### src/rtl/clock_pkg.sv
// Shared definitions for the millisecond clock and the millisecond sleep service.
package clock_pkg;

    localparam int unsigned CLOCK_RATIO_DEFAULT = 200000;

    typedef enum logic [1:0] {
        IDLE,
        COUNT,
        DONE
    } sleep_state_t;

endpackage

### src/rtl/ms_prescaler.sv
// Mod-CLOCK_RATIO cycle counter producing a one-cycle tick per millisecond.
// Shared with the millisecond clock so both agree on what 1 ms is.
module ms_prescaler
    import clock_pkg::*;
#(
    parameter int unsigned CLOCK_RATIO = CLOCK_RATIO_DEFAULT
) (
    input  logic clock,
    input  logic reset,
    input  logic clear,
    input  logic enable,
    output logic tick
);

    localparam logic [31:0] LAST_COUNT = 32'(CLOCK_RATIO - 1);

    logic [31:0] count_q;
    logic [31:0] count_d;

    // Clear wins over enable so a new call always starts on a fresh millisecond.
    always_comb begin
        count_d = count_q;
        tick    = 1'b0;
        if (clear) begin
            count_d = '0;
        end else if (enable) begin
            if (count_q == LAST_COUNT) begin
                count_d = '0;
                tick    = 1'b1;
            end else begin
                count_d = count_q + 32'd1;
            end
        end
    end

    always_ff @(posedge clock) begin
        if (!reset) begin
            count_q <= '0;
        end else begin
            count_q <= count_d;
        end
    end

endmodule

### src/rtl/clock_sleep_ms.sv
// Blocking millisecond delay: counts ms_port milliseconds, then pulses done_port
// with the number of whole milliseconds elapsed (early if aborted).
module clock_sleep_ms
    import clock_pkg::*;
#(
    parameter int unsigned CLOCK_RATIO = CLOCK_RATIO_DEFAULT
) (
    input  logic        clock,
    input  logic        reset,
    input  logic        start_port,
    input  logic [31:0] ms_port,
    input  logic        abort_port,
    output logic        done_port,
    output logic [31:0] return_port,
    output logic        busy_port
);

    sleep_state_t state_q, state_d;
    logic [31:0]  remaining_q, remaining_d;
    logic [31:0]  elapsed_q, elapsed_d;
    logic [31:0]  return_q, return_d;
    logic         done_q, done_d;
    logic         busy_q, busy_d;
    logic         tick;

    ms_prescaler #(
        .CLOCK_RATIO(CLOCK_RATIO)
    ) u_prescaler (
        .clock (clock),
        .reset (reset),
        .clear (state_q != COUNT),
        .enable(state_q == COUNT),
        .tick  (tick)
    );

    // A tick in the finishing cycle is always counted, so the final tick and an
    // abort share one return formula: elapsed plus this cycle's tick.
    always_comb begin
        state_d     = state_q;
        remaining_d = remaining_q;
        elapsed_d   = elapsed_q;
        return_d    = return_q;
        unique case (state_q)
            IDLE: begin
                if (start_port) begin
                    if (ms_port == 32'd0) begin
                        state_d  = DONE;
                        return_d = '0;
                    end else begin
                        state_d     = COUNT;
                        remaining_d = ms_port;
                        elapsed_d   = '0;
                    end
                end
            end
            COUNT: begin
                if (tick) begin
                    remaining_d = remaining_q - 32'd1;
                    elapsed_d   = elapsed_q + 32'd1;
                end
                if ((tick && remaining_q == 32'd1) || abort_port) begin
                    state_d  = DONE;
                    return_d = elapsed_q + {31'd0, tick};
                end
            end
            DONE: begin
                state_d = IDLE;
            end
            default: begin
                state_d = IDLE;
            end
        endcase
        done_d = (state_d == DONE);
        busy_d = (state_d != IDLE);
    end

    always_ff @(posedge clock) begin
        if (!reset) begin
            state_q     <= IDLE;
            remaining_q <= '0;
            elapsed_q   <= '0;
            return_q    <= '0;
            done_q      <= 1'b0;
            busy_q      <= 1'b0;
        end else begin
            state_q     <= state_d;
            remaining_q <= remaining_d;
            elapsed_q   <= elapsed_d;
            return_q    <= return_d;
            done_q      <= done_d;
            busy_q      <= busy_d;
        end
    end

    assign done_port   = done_q;
    assign return_port = return_q;
    assign busy_port   = busy_q;

endmodule

### config.mk
export PLATFORM = asap7
export DESIGN_NAME = clock_sleep_ms
export DESIGN_NICKNAME = d
export VERILOG_FILES = /design/src/rtl/clock_pkg.sv /design/src/rtl/ms_prescaler.sv /design/src/rtl/clock_sleep_ms.sv
export SDC_FILE = /design/constraint.sdc
export NUM_CORES = 1
export LEC_CHECK = 0
export BUFFER_PORTS_ARGS = -buffer_cell BUFx2_ASAP7_75t_R
export CAP_MARGIN = 10
export CORE_MARGIN = 0.75
export CORE_UTILIZATION = 34
export CORNER = TC
export DETAILED_ROUTE_END_ITERATION = 16
export GPL_TIMING_DRIVEN = 0
export PLACE_DENSITY = 0.57
export SLEW_MARGIN = 5
export SYNTH_ARGS = -nofsm -noshare
export SYNTH_HDL_FRONTEND = slang
export SYNTH_SLANG_ARGS = --single-unit
### constraint.sdc
# times in ps, capacitances in fF
create_clock -name clock -period 340 [get_ports clock]
set_input_delay 34 -clock clock [delete_from_list [all_inputs] [get_ports clock]]
set_output_delay 34 -clock clock [all_outputs]
set_load 0.5 [all_outputs]
# After elaboration in Yosys (flattened, before gate mapping)
# Index checks and enable logic that the tools add are counted.
# totals
ff_bits	132
input_bits	36
output_inout_bits	34
elab_cells	51
# classes
addsub	4
eq_ne	10
mux	20
bitwise_logic	1
n_reduce_logical	9
# ops
op	n
$mux W32	10
$pmux W32 S2	3
$add A32 B1 Y32 const B	2
$add A32 B1 Y32	1
$eq A32 B1 Y1 const B	1
$eq A32 B18 Y1 const B	1
$logic_not A32 Y1	1
$sub A32 B1 Y32 const B	1
$ne A2 B2 Y1 const B	5
$reduce_and A4 Y1	2
$mux W2	3
$pmux W2 S2	1
$reduce_bool A2 Y1	2
$mux W1	3
$eq A2 B1 Y1 const B	1
$eq A2 B2 Y1 const B	1
$logic_not A2 Y1	1
$ne A2 B1 Y1 const B	1
$reduce_or A2 Y1	1
$logic_and A1 B1 Y1	1
$logic_or A1 B1 Y1	1
$not A1 Y1	1

# Longest topological paths before layout
# Gate-level depths: netlist of the first run.
# logic_depth
depth_word	9
depth_mapped	10
mapped_depth_nobuf	7

# Hierarchy
# Synthesis of the first run repeated with hierarchy kept, for this count alone.
# hier_totals
cells_unflattened	832
hier_area_um2	105.967
# modules_own_cells
mod	instances	cells_each	area_per_inst_um2	seq_area_each_um2
clock_sleep_ms	1	655	82.056	28.868
ms_prescaler	1	177	23.911	9.331

# Worst setup path before layout of the first run
# No wires, ideal clock.
# synth_timing
kind	reg2reg
start	register elapsed_q[3]
end	register return_q[18] (netlist: return_port[18])
setup_ps	20.5
arrival_ps	366.5
required_time_ps	319.5
slack_ps	-47.0
stages_incl_launch_ff	9
path_buffers	1
synth_period_minus_slack_ps	387.0
path_cell_list	DFFHQNx1 OR5x1 BUFx3 OR4x1 OR2x2 OR4x1 OR5x1 XOR2x2 AO32x1
# synth_via
elab_chain_len	3
# synth_rtl
element	line_no	text
from (decl)	clock_sleep_ms.sv:20	logic [31:0] elapsed_q, elapsed_d;
from (signal assigned)	clock_sleep_ms.sv:88	elapsed_q <= elapsed_d;
$add A32 B1 Y32	clock_sleep_ms.sv:63	return_d = elapsed_q + {31'd0, tick};
$mux W32	clock_sleep_ms.sv:61	if ((tick && remaining_q == 32'd1) || abort_port) begin
$pmux W32 S2	clock_sleep_ms.sv:43	unique case (state_q)
to (signal assigned)	clock_sleep_ms.sv:89	return_q <= return_d;
to (decl)	clock_sleep_ms.sv:21	logic [31:0] return_q, return_d;
# Every way passes these cells. The select of a mux whose other input is x is not followed.
# A chain may end at the register's enable or synchronous reset.

# Worst setup path in the final report of the first run
# layout_timing
start	register elapsed_q[0]
end	register return_q[31] (netlist: return_port[31])
# The elaborated chain is that of the path after synthesis.

==> impl_metrics.env, run 1 <==
export IMPL_run_status="complete, but fails checks"
export IMPL_violations_in_the_final_reports="negative setup slack"
export IMPL_fraction_of_registers_with_async_set_or_reset_after_synthesis_pct=0
export IMPL_gr_total_overflow=0
export IMPL_criticalPathCategory="flip-flop to flip-flop"
export IMPL_netlist_area_um2=106
export IMPL_synth_cells_most_frequent="DFFHQNx1 (131), INVx1 (79), AO21x1 (78)"
export IMPL_cts_tree="done"
export IMPL_postSynth_topFlopCell="DFFHQNx1"
export IMPL_cp_required_ps=420
export IMPL_worstSkewPairLatency_ps=89
export IMPL_synthDominantCellAreaShare_pct=35.9
export IMPL_top_achievable_clock_speed_mhz=2810
export IMPL_drc_errors=0
export IMPL_cpLargestDelayFamily="simple AND/OR/NAND/NOR gates"
export IMPL_cts_root_to_sink_buffers=2
export IMPL_crit_path_max_incr_delay_ps=60
export IMPL_num_vias=8820
export IMPL_worst_hold_path_type="input port to flip-flop"
export IMPL_critical_path_startpoint_type="flip-flop"
export IMPL_drive_gt1_share_pct=42.4
export IMPL_final_hold_viol_count=0
export IMPL_worst_setup_path_end_kind="flip-flop"
export IMPL_irDropWorstVdd_uv=3340
export IMPL_power_uw=1210
export IMPL_area_inside_the_core_boundary_um2=310
export IMPL_floorplan_die_width_um=19.2
export IMPL_synthCells=851
export IMPL_antenna_cells=0
export IMPL_final_setup_viol_count=35
export IMPL_syn_num_nets=887
export IMPL_total_leakage_power_uw=0.133
export IMPL_io_buffers=69
export IMPL_crit_path_cell_trace="OR5x1, OR4x1, BUFx3, OR3x2, NOR3x1, AND4x1, XNOR2x2, AO32x1"
export IMPL_critical_path_slowest_cell="OR5x1"
export IMPL_yosys_cell_count_top_type="DFFHQNx1"
export IMPL_maxSlewHeadroom_pct=58.1
export IMPL_crit_arrival_ps=436
export IMPL_unrepaired_setup_endpoints_after_global_routing="true"
export IMPL_cts_buffer_count=17
export IMPL_synthTopCellsByArea="DFFHQNx1 (36%), AO21x1 (6.4%), AND3x1 (5.3%)"
export IMPL_timing_clock_skew_ps=9.59
export IMPL_grt_start_max_net_pins=17
export IMPL_drt_pass1_iterations=4
export IMPL_nNetsFinal=1057
export IMPL_ys_ff_latch=131
export IMPL_syn_area_per_cell_um2=0.125
export IMPL_period_needed_ps=355
export IMPL_power_density_nw_per_um2=9250
export IMPL_route_detailed_wl_per_inst_um=2.47
export IMPL_first_iter_violations=195
export IMPL_final_min_period_over_clock_period_pct=105
export IMPL_detail_route_vias_per_cell=7.58
export IMPL_share_of_the_core_filled_with_cells_in_the_final_layout_pct=42.2
export IMPL_cts_root_buf="BUFx4"
export IMPL_wp_buf_inv=1
export IMPL_cap_violations=0
export IMPL_yosysSeqAreaShare_pct=35.9
export IMPL_htree_num_levels=4
export IMPL_yosys_area_top_type="DFFHQNx1"
export IMPL_grt_usage_pct=9.45
export IMPL_detail_route_wirelength_mm=2.88
export IMPL_placer_s_final_routability_congestion_estimate=0.577
export IMPL_antenna_violating_nets_post_route=0
export IMPL_cts_sink_count=131
export IMPL_fp_row_count=65
export IMPL_post_synth_num_cell_types=29
export IMPL_die_area_um2=368
export IMPL_finalSetupTns_ps=-195
export IMPL_place_detailed_hpwl_mm=1.99
export IMPL_grt_first_pass_wirelength_mm=4.29
export IMPL_slew_violations=0
export IMPL_yosys_warnings=1
export IMPL_fp_dieH_um=19.2
export IMPL_crit_path_max_fanout=3
export IMPL_floorplan_initialDensity_pct=34.3
export IMPL_setup_ws_ps=-15.4
export IMPL_worst_slew_pin_slew_ps=134
export IMPL_cts_reportedPaths_clkPinSlew_ps=15
export IMPL_layout_area_overhead_vs_synth_pct=23.0
export IMPL_design_portCount=70
export IMPL_vias_in_the_first_global_route=7822
==> registers in the layout (all words and copies together), names as in the netlist <==
name	flops
state_q	2
remaining_q	32
return_port	32
u_prescaler.count_q	32
busy_port	1
elapsed_q	32
==> worst paths after layout <==
path	start	end	slack [ps]	cells past startpoint
min	ms_port[5]	remaining_q[5]	3	4
max	elapsed_q[0]	return_port[31]	-15	8
max reg2reg	elapsed_q[0]	return_port[31]	-15	8
min reg2reg	return_port[0]	return_port[0]	61	1
==> kinds of logic after synthesis <==
logic type	after synthesis	share of synthesized area [%]
AO/OA/AOI/OAI	224	22.7
XOR/XNOR	40	6.03
buffers and inverters	126	6.51
flip-flops	131	35.9
AND/OR/NAND/NOR	330	28.8
==> layer usage <==
metal	up-vias	wire (um)	global-route usage [%]	part of all wire (%)
M3	543	1380	19.0	48
M4	67	227	2.15	7.9
M5	0	48	1.60	1.7
M6	0	0	0	0
M7	-	0	0	0
M1	3389	-	-	-
M2	4821	1230	23.1	43
==> layout make-up <==
cell class              count  area (um2)
clock inverters             4       0.321
plain buffers              45        4.24
inverters                  79        3.46
well taps                 130        3.79
fillers                  1574         179
repair buffers            153        12.6
multi-input cells         594        62.8
clock buffers              28        5.34
flip-flops and latches    131        38.2
==> placed cells by master, fill, tap and decap left out, drive strengths merged, types with 9 or more instances in the layout <==
cell / netlist / routed
AND3: 64 / 64
OR3: 35 / 35
AND4: 25 / 25
INV: 79 / 83
OR5: 12 / 12
AND2: 62 / 62
XOR2: 19 / 19
XNOR2: 21 / 21
AO21: 78 / 78
AO32: 29 / 29
OAI21: 23 / 23
OR2: 33 / 33
NAND2: 40 / 40
OA211: 30 / 30
DFFHQN: 131 / 131
BUF: 47 / 226
AND5: 14 / 14
NOR2: 18 / 18
AOI21: 18 / 18
AO22: 9 / 9
OR4: 23 / 23
OA21: 26 / 26
==> repair_timing <==
item | 4_1_cts | 5_1_grt
setup buffers | 42 | 22
cloned | 3 | 1
gates resized for setup | 48 | 6
hold buffers | 15 | 1
endpoints found under the hold margin | 15 | 1
endpoints found under the setup margin | 104 | 63
pin swaps | 47 | 34
==> where the power goes <==
part	internal, uW	total, uW	leakage (uW)	switching [uW]
Clock	323	517	0.00819	193
Sequential	480	494	0.0289	13.6
Combinational	94.3	199	0.0960	105
==> worst register-to-register path, stage delays in order, from the launching register on <==
cell,delay (ps)
DFFHQNx1,55
OR5x1,60
OR4x1,47
BUFx3,25
OR3x2,40
NOR3x1,22
AND4x1,37
XNOR2x2,36
AO32x1,29
==> through the flow <==
stage | hold slack [ps] | instance area (um2) | setup WS, ps | std cells
floorplan | 56.4 | 107 | -37.5 | 851
finish | 2.71 | 131 | -15.4 | 1164
detailed placement | 60.8 | 116 | -63.4 | 1050
global placement | 61.6 | 116 | -61.7 | 1050
CTS | 0.0574 | 128 | -23.1 | 1141
global route | 1.20 | 131 | -21.2 | 1164
No activity file was read; power rests on OpenSTA's default activity.
==> inputs of run 2 (changes only) <==
- CORE_MARGIN: 0.75 -> not set
- REMOVE_ABC_BUFFERS: not set -> 1
==> impl_metrics.env, run 2 (synthesis results as in run 1) <==
export IMPL_drive_gt1_share_pct=43.9
export IMPL_route_detailed_wl_per_inst_um=2.37
export IMPL_placer_s_final_routability_congestion_estimate=0.549
export IMPL_cap_violations=0
export IMPL_cts_buffer_count=17
export IMPL_slew_violations=0
export IMPL_grt_usage_pct=8.26
export IMPL_worst_setup_path_end_kind="flip-flop"
export IMPL_final_setup_viol_count=46
export IMPL_io_buffers=69
export IMPL_final_hold_viol_count=0
export IMPL_share_comb_of_total_power_pct=16.5
export IMPL_cts_sink_count=131
export IMPL_power_density_nw_per_um2=9220
export IMPL_floorplan_initialDensity_pct=34.4
export IMPL_cts_root_buf="BUFx4"
export IMPL_layout_commonest_cell="DFFHQNx1"
export IMPL_grt_start_max_net_pins=77
export IMPL_irDropWorstVdd_uv=4140
export IMPL_crit_arrival_ps=438
export IMPL_first_iter_violations=231
export IMPL_design_portCount=70
export IMPL_critical_path_slowest_cell="OR5x2"
export IMPL_cellInternalPower_uw=913
export IMPL_gr_total_overflow=0
export IMPL_power_switching_share_pct=27.4
export IMPL_worstSkewPairLatency_ps=87
export IMPL_wp_buf_inv=1
export IMPL_cts_root_to_sink_buffers=2
export IMPL_antenna_cells=0
export IMPL_criticalPathCategory="flip-flop to flip-flop"
export IMPL_setup_ws_ps=-19.3
export IMPL_cpLargestDelayFamily="simple AND/OR/NAND/NOR gates"
export IMPL_layout_common_cells="DFFHQNx1 (129), BUFx2 (92), AO21x1 (77), INVx1 (77), BUFx3 (72)"
export IMPL_drt_pass1_iterations=4
export IMPL_finalSetupTns_ps=-310
export IMPL_postPlaceCellArea_um2=112
export IMPL_cp_required_ps=419
export IMPL_crit_path_max_fanout=4
export IMPL_worst_slew_pin_slew_ps=253
export IMPL_area_inside_the_core_boundary_um2=309
export IMPL_preCtsSetupSlack_ps=-173
export IMPL_p_seq_share_pct=39.1
export IMPL_htree_num_levels=4
export IMPL_crit_path_cell_trace="OR5x2, OR4x2, BUFx6f, OR3x2, NOR3x1, AND4x1, XNOR2x2, AO32x1"
export IMPL_hold_slack_ps=4.85
export IMPL_share_of_total_power_in_the_clock_network_pct=44.4
export IMPL_drc_errors=0
export IMPL_cts_tree="done"
export IMPL_final_min_period_over_clock_period_pct=106
export IMPL_floorplan_die_width_um=19.7
export IMPL_finish_instance_area_um2=137
export IMPL_critical_path_startpoint_type="flip-flop"
export IMPL_detail_route_vias_per_cell=7.55
export IMPL_maxSlewHeadroom_pct=21.0
export IMPL_fp_row_count=65
export IMPL_timing_clock_skew_ps=6.40
export IMPL_grt_first_pass_wirelength_mm=4.07
export IMPL_worst_hold_path_type="input port to flip-flop"
export IMPL_run_status="complete, but fails checks"
export IMPL_violations_in_the_final_reports="negative setup slack"
export IMPL_detail_route_wirelength_mm=2.79
export IMPL_fp_dieH_um=19.7
export IMPL_crit_path_max_incr_delay_ps=61
export IMPL_vias_in_the_first_global_route=7834
export IMPL_nFillCells=1546
export IMPL_layout_area_overhead_vs_synth_pct=28.4
export IMPL_num_vias=8874
export IMPL_nNetsFinal=1069
export IMPL_top_layer_used="M5"
export IMPL_cts_reportedPaths_clkPinSlew_ps=17
export IMPL_top_achievable_clock_speed_mhz=2780
export IMPL_antenna_violating_nets_post_route=0
export IMPL_m3RoutedLength_mm=1.38
export IMPL_total_leakage_power_uw=0.145
export IMPL_unrepaired_setup_endpoints_after_global_routing="true"
export IMPL_period_needed_ps=359
export IMPL_route_layer_m2_wl_mm=1.13
export IMPL_switching_power_uw=345
export IMPL_route_m4_wl_um=220
export IMPL_die_area_um2=387
export IMPL_place_detailed_hpwl_mm=1.57
run 2: cell count changes in the layout (fill, tap and decap cells not counted), sizes merged:
cell / before / now
NOR2: 18 / 20
BUF: 226 / 220
AND2: 62 / 65
INV: 83 / 86
OAI21: 23 / 24
OR2: 33 / 39
CKINVDC: 0 / 3
run 2: through the flow:
| step | util [%] | power, uW | instances |
|---|---|---|---|
| after CTS | 42.1 | 1250 | 1130 |
| after global placement | 36.1 | 668 | 1003 |
| after global routing | 44.2 | 1290 | 1176 |
| after floorplan | - | 628 | 804 |
| after detailed placement | 36.4 | 670 | 1007 |
| final | 44.2 | 1260 | 1176 |
run 2: layer usage:
layer,global-route usage [%],vias up
M1,-,3426
M4,1.78,62
M5,1.54,0
M2,19.4,4907
M7,0,-
M6,0,0
M3,17.2,479
run 2: cell type report:
class                           count  area (um2)  area share, %
Inverter                           79        3.48           2.55
Clock inverter                     10        1.78           1.30
Timing Repair Buffer              198        18.7           13.7
Tap cell                          130        3.79           2.78
Clock buffer                       22        5.00           3.66
Sequential cell                   131        38.2           28.0
Multi-Input combinational cell    606        65.6           48.0
run 2: tightest hold or removal path, cell delays in order:
cell     delay (ps)
BUFx2            18
AO21x1           21
OA211x2          30
run 2: power groups by stage:
| stage | Sequential (uW) | Combinational [uW] | Clock, uW |
|---|---|---|---|
| 2_1_floorplan | 507 | 121 | 0 |
| 3_3_place_gp | 509 | 159 | 0 |
| 3_5_place_dp | 509 | 160 | 0 |
| 4_1_cts | 493 | 191 | 562 |
| 5_1_grt | 492 | 216 | 579 |
| 6_report | 493 | 208 | 558 |
run 2: worst paths after layout:
kind | from | endpoint | slack, ps | cells past startpoint
setup reg to reg | elapsed_q[0] | return_port[31] | -19 | 8
setup / recovery | elapsed_q[0] | return_port[31] | -19 | 8
hold / removal | ms_port[0] | remaining_q[0] | 5 | 3
hold reg to reg | return_port[31] | return_port[31] | 65 | 2
run 2: timing repair:
action / CTS / global route
endpoints found under the hold margin: 17 / 9
resized for setup: 55 / 34
gates cloned: 7 / 6
pin swaps: 65 / 51
hold buffers: 17 / 6
setup buffers: 67 / 33
endpoints found under the setup margin: 108 / 102
==> inputs of run 3 (changes only) <==
- SETUP_SLACK_MARGIN: not set -> 20.0
==> impl_metrics.env, run 3 (synthesis results as in run 1) <==
export IMPL_worst_setup_path_end_kind="flip-flop"
export IMPL_route_layer_m2_wl_mm=1.09
export IMPL_reg2regPathDepth=8
export IMPL_fp_dieH_um=19.7
export IMPL_top_achievable_clock_speed_mhz=2790
export IMPL_cts_tree="done"
export IMPL_r2r_setup_slack_ps=-19
export IMPL_layout_commonest_cell="DFFHQNx1"
export IMPL_irDropWorstVdd_uv=3950
export IMPL_postPlaceCellArea_um2=112
export IMPL_fp_row_count=65
export IMPL_detail_route_vias_per_cell=7.54
export IMPL_share_of_the_core_filled_with_cells_in_the_final_layout_pct=44.3
export IMPL_crit_path_max_fanout=4
export IMPL_worst_hold_path_type="input port to flip-flop"
export IMPL_antenna_cells=0
export IMPL_cts_buffer_count=17
export IMPL_crit_path_max_incr_delay_ps=62
export IMPL_layout_area_overhead_vs_synth_pct=28.8
export IMPL_setup_worst_path_start="elapsed_q[2]"
export IMPL_top_layer_used="M5"
export IMPL_criticalPathCategory="flip-flop to flip-flop"
export IMPL_drt_pass1_iterations=5
export IMPL_unrepaired_setup_endpoints_after_global_routing="true"
export IMPL_grt_start_max_net_pins=77
export IMPL_maxSlewHeadroom_pct=10.4
export IMPL_grt_first_pass_wirelength_mm=4.18
export IMPL_die_area_um2=387
export IMPL_cts_sink_count=131
export IMPL_cp_required_ps=419
export IMPL_finish_instance_area_um2=137
export IMPL_timing_critical_path_to="return_port[31]"
export IMPL_design_portCount=70
export IMPL_critical_path_slowest_cell="OR5x2"
export IMPL_num_vias=8900
export IMPL_m3RoutedLength_mm=1.40
export IMPL_route_m4_wl_um=247
export IMPL_crit_path_cell_trace="OR5x2, OR4x2, BUFx6f, OR3x2, NOR3x1, AND4x1, XNOR2x2, AO32x1"
export IMPL_drive_gt1_share_pct=44.7
export IMPL_setup_ws_ps=-18.7
export IMPL_crit_arrival_ps=438
export IMPL_floorplan_initialDensity_pct=34.4
export IMPL_drc_errors=0
export IMPL_placer_s_final_routability_congestion_estimate=0.549
export IMPL_area_inside_the_core_boundary_um2=309
export IMPL_critical_path_reg2reg_endpoint="return_port[31]"
export IMPL_cpLargestDelayFamily="simple AND/OR/NAND/NOR gates"
export IMPL_wp_buf_inv=1
export IMPL_violations_in_the_final_reports="negative setup slack"
export IMPL_cap_violations=0
export IMPL_timing_clock_skew_ps=6.71
export IMPL_route_detailed_wl_per_inst_um=2.36
export IMPL_first_iter_violations=238
export IMPL_gr_total_overflow=0
export IMPL_final_hold_viol_count=0
export IMPL_final_setup_viol_count=47
export IMPL_r2r_start="elapsed_q[2]"
export IMPL_detail_route_wirelength_mm=2.79
export IMPL_htree_num_levels=4
export IMPL_power_density_nw_per_um2=9220
export IMPL_cts_root_buf="BUFx4"
export IMPL_cts_root_to_sink_buffers=2
export IMPL_worstSkewPairLatency_ps=86
export IMPL_run_status="complete, but fails checks"
export IMPL_grt_usage_pct=8.51
export IMPL_place_detailed_hpwl_mm=1.57
export IMPL_worst_slew_pin_slew_ps=287
export IMPL_critical_path_startpoint_type="flip-flop"
export IMPL_slew_violations=0
export IMPL_antenna_violating_nets_post_route=0
export IMPL_vias_in_the_first_global_route=8013
export IMPL_final_min_period_over_clock_period_pct=105
export IMPL_period_needed_ps=359
export IMPL_nNetsFinal=1074
export IMPL_floorplan_die_width_um=19.7
export IMPL_total_leakage_power_uw=0.146
export IMPL_cts_reportedPaths_clkPinSlew_ps=17
export IMPL_io_buffers=69
export IMPL_layout_common_cells="DFFHQNx1 (129), BUFx2 (89), INVx1 (78), AO21x1 (76), BUFx3 (76)"
export IMPL_worst_path_stages=8
## run 3: worst min path at each step
stage	start	end	slack, ps	cells after the start
2_1_floorplan	reset	elapsed_q[12]	36	1
6_report	ms_port[0]	remaining_q[0]	4	3
4_1_cts	ms_port[23]	remaining_q[23]	2	3
5_1_grt	ms_port[31]	remaining_q[31]	0.4	4
3_5_place_dp	remaining_q[19]	remaining_q[19]	61	1
3_3_place_gp	remaining_q[19]	remaining_q[19]	61	1
## run 3: where the power goes
part           switching (uW)  internal [uW]  leakage, uW
Sequential               12.6            479       0.0290
Combinational             108            104        0.108
Clock                     227            332      0.00911
## run 3: final cells by class
type	count	area, um2
repair buffers	200	18.5
clock inverters	10	1.78
inverters	79	3.47
fillers	1521	172
clock buffers	22	5.00
flip-flops and latches	131	38.2
multi-input cells	609	66.2
well taps	130	3.79
## run 3: worst min-delay path, stage by stage
cell and delay (ps):
BUFx2 18, AO21x1 21, OA211x2 30
## run 3: what timing repair did
| item | 4_1_cts | 5_1_grt |
|---|---|---|
| endpoints found under the setup margin | 115 | 116 |
| gates cloned | 14 | 2 |
| resized for setup | 76 | 20 |
| endpoints found under the hold margin | 17 | 3 |
| pin swaps | 79 | 70 |
| setup buffers | 84 | 22 |
| hold buffers | 17 | 3 |
## run 3: layer usage
| layer | vias up | track usage (%) |
|---|---|---|
| M1 | 3439 | - |
| M2 | 4897 | 19.8 |
| M3 | 497 | 17.7 |
| M4 | 67 | 1.99 |
| M5 | 0 | 1.65 |
| M6 | 0 | 0 |
| M7 | - | 0 |
## run 3: stage by stage
step	TNS, ps	worst slack, ps	hold slack (ps)	std cells	power, uW
after floorplan	-5826	-97.3	35.9	804	628
after global placement	-13517	-172	60.6	1003	668
after CTS	-461	-24.7	1.70	1154	1260
final	-320	-18.7	3.92	1181	1260
after detailed placement	-12774	-173	60.9	1007	670
after global routing	-754	-25.5	0.431	1181	1290
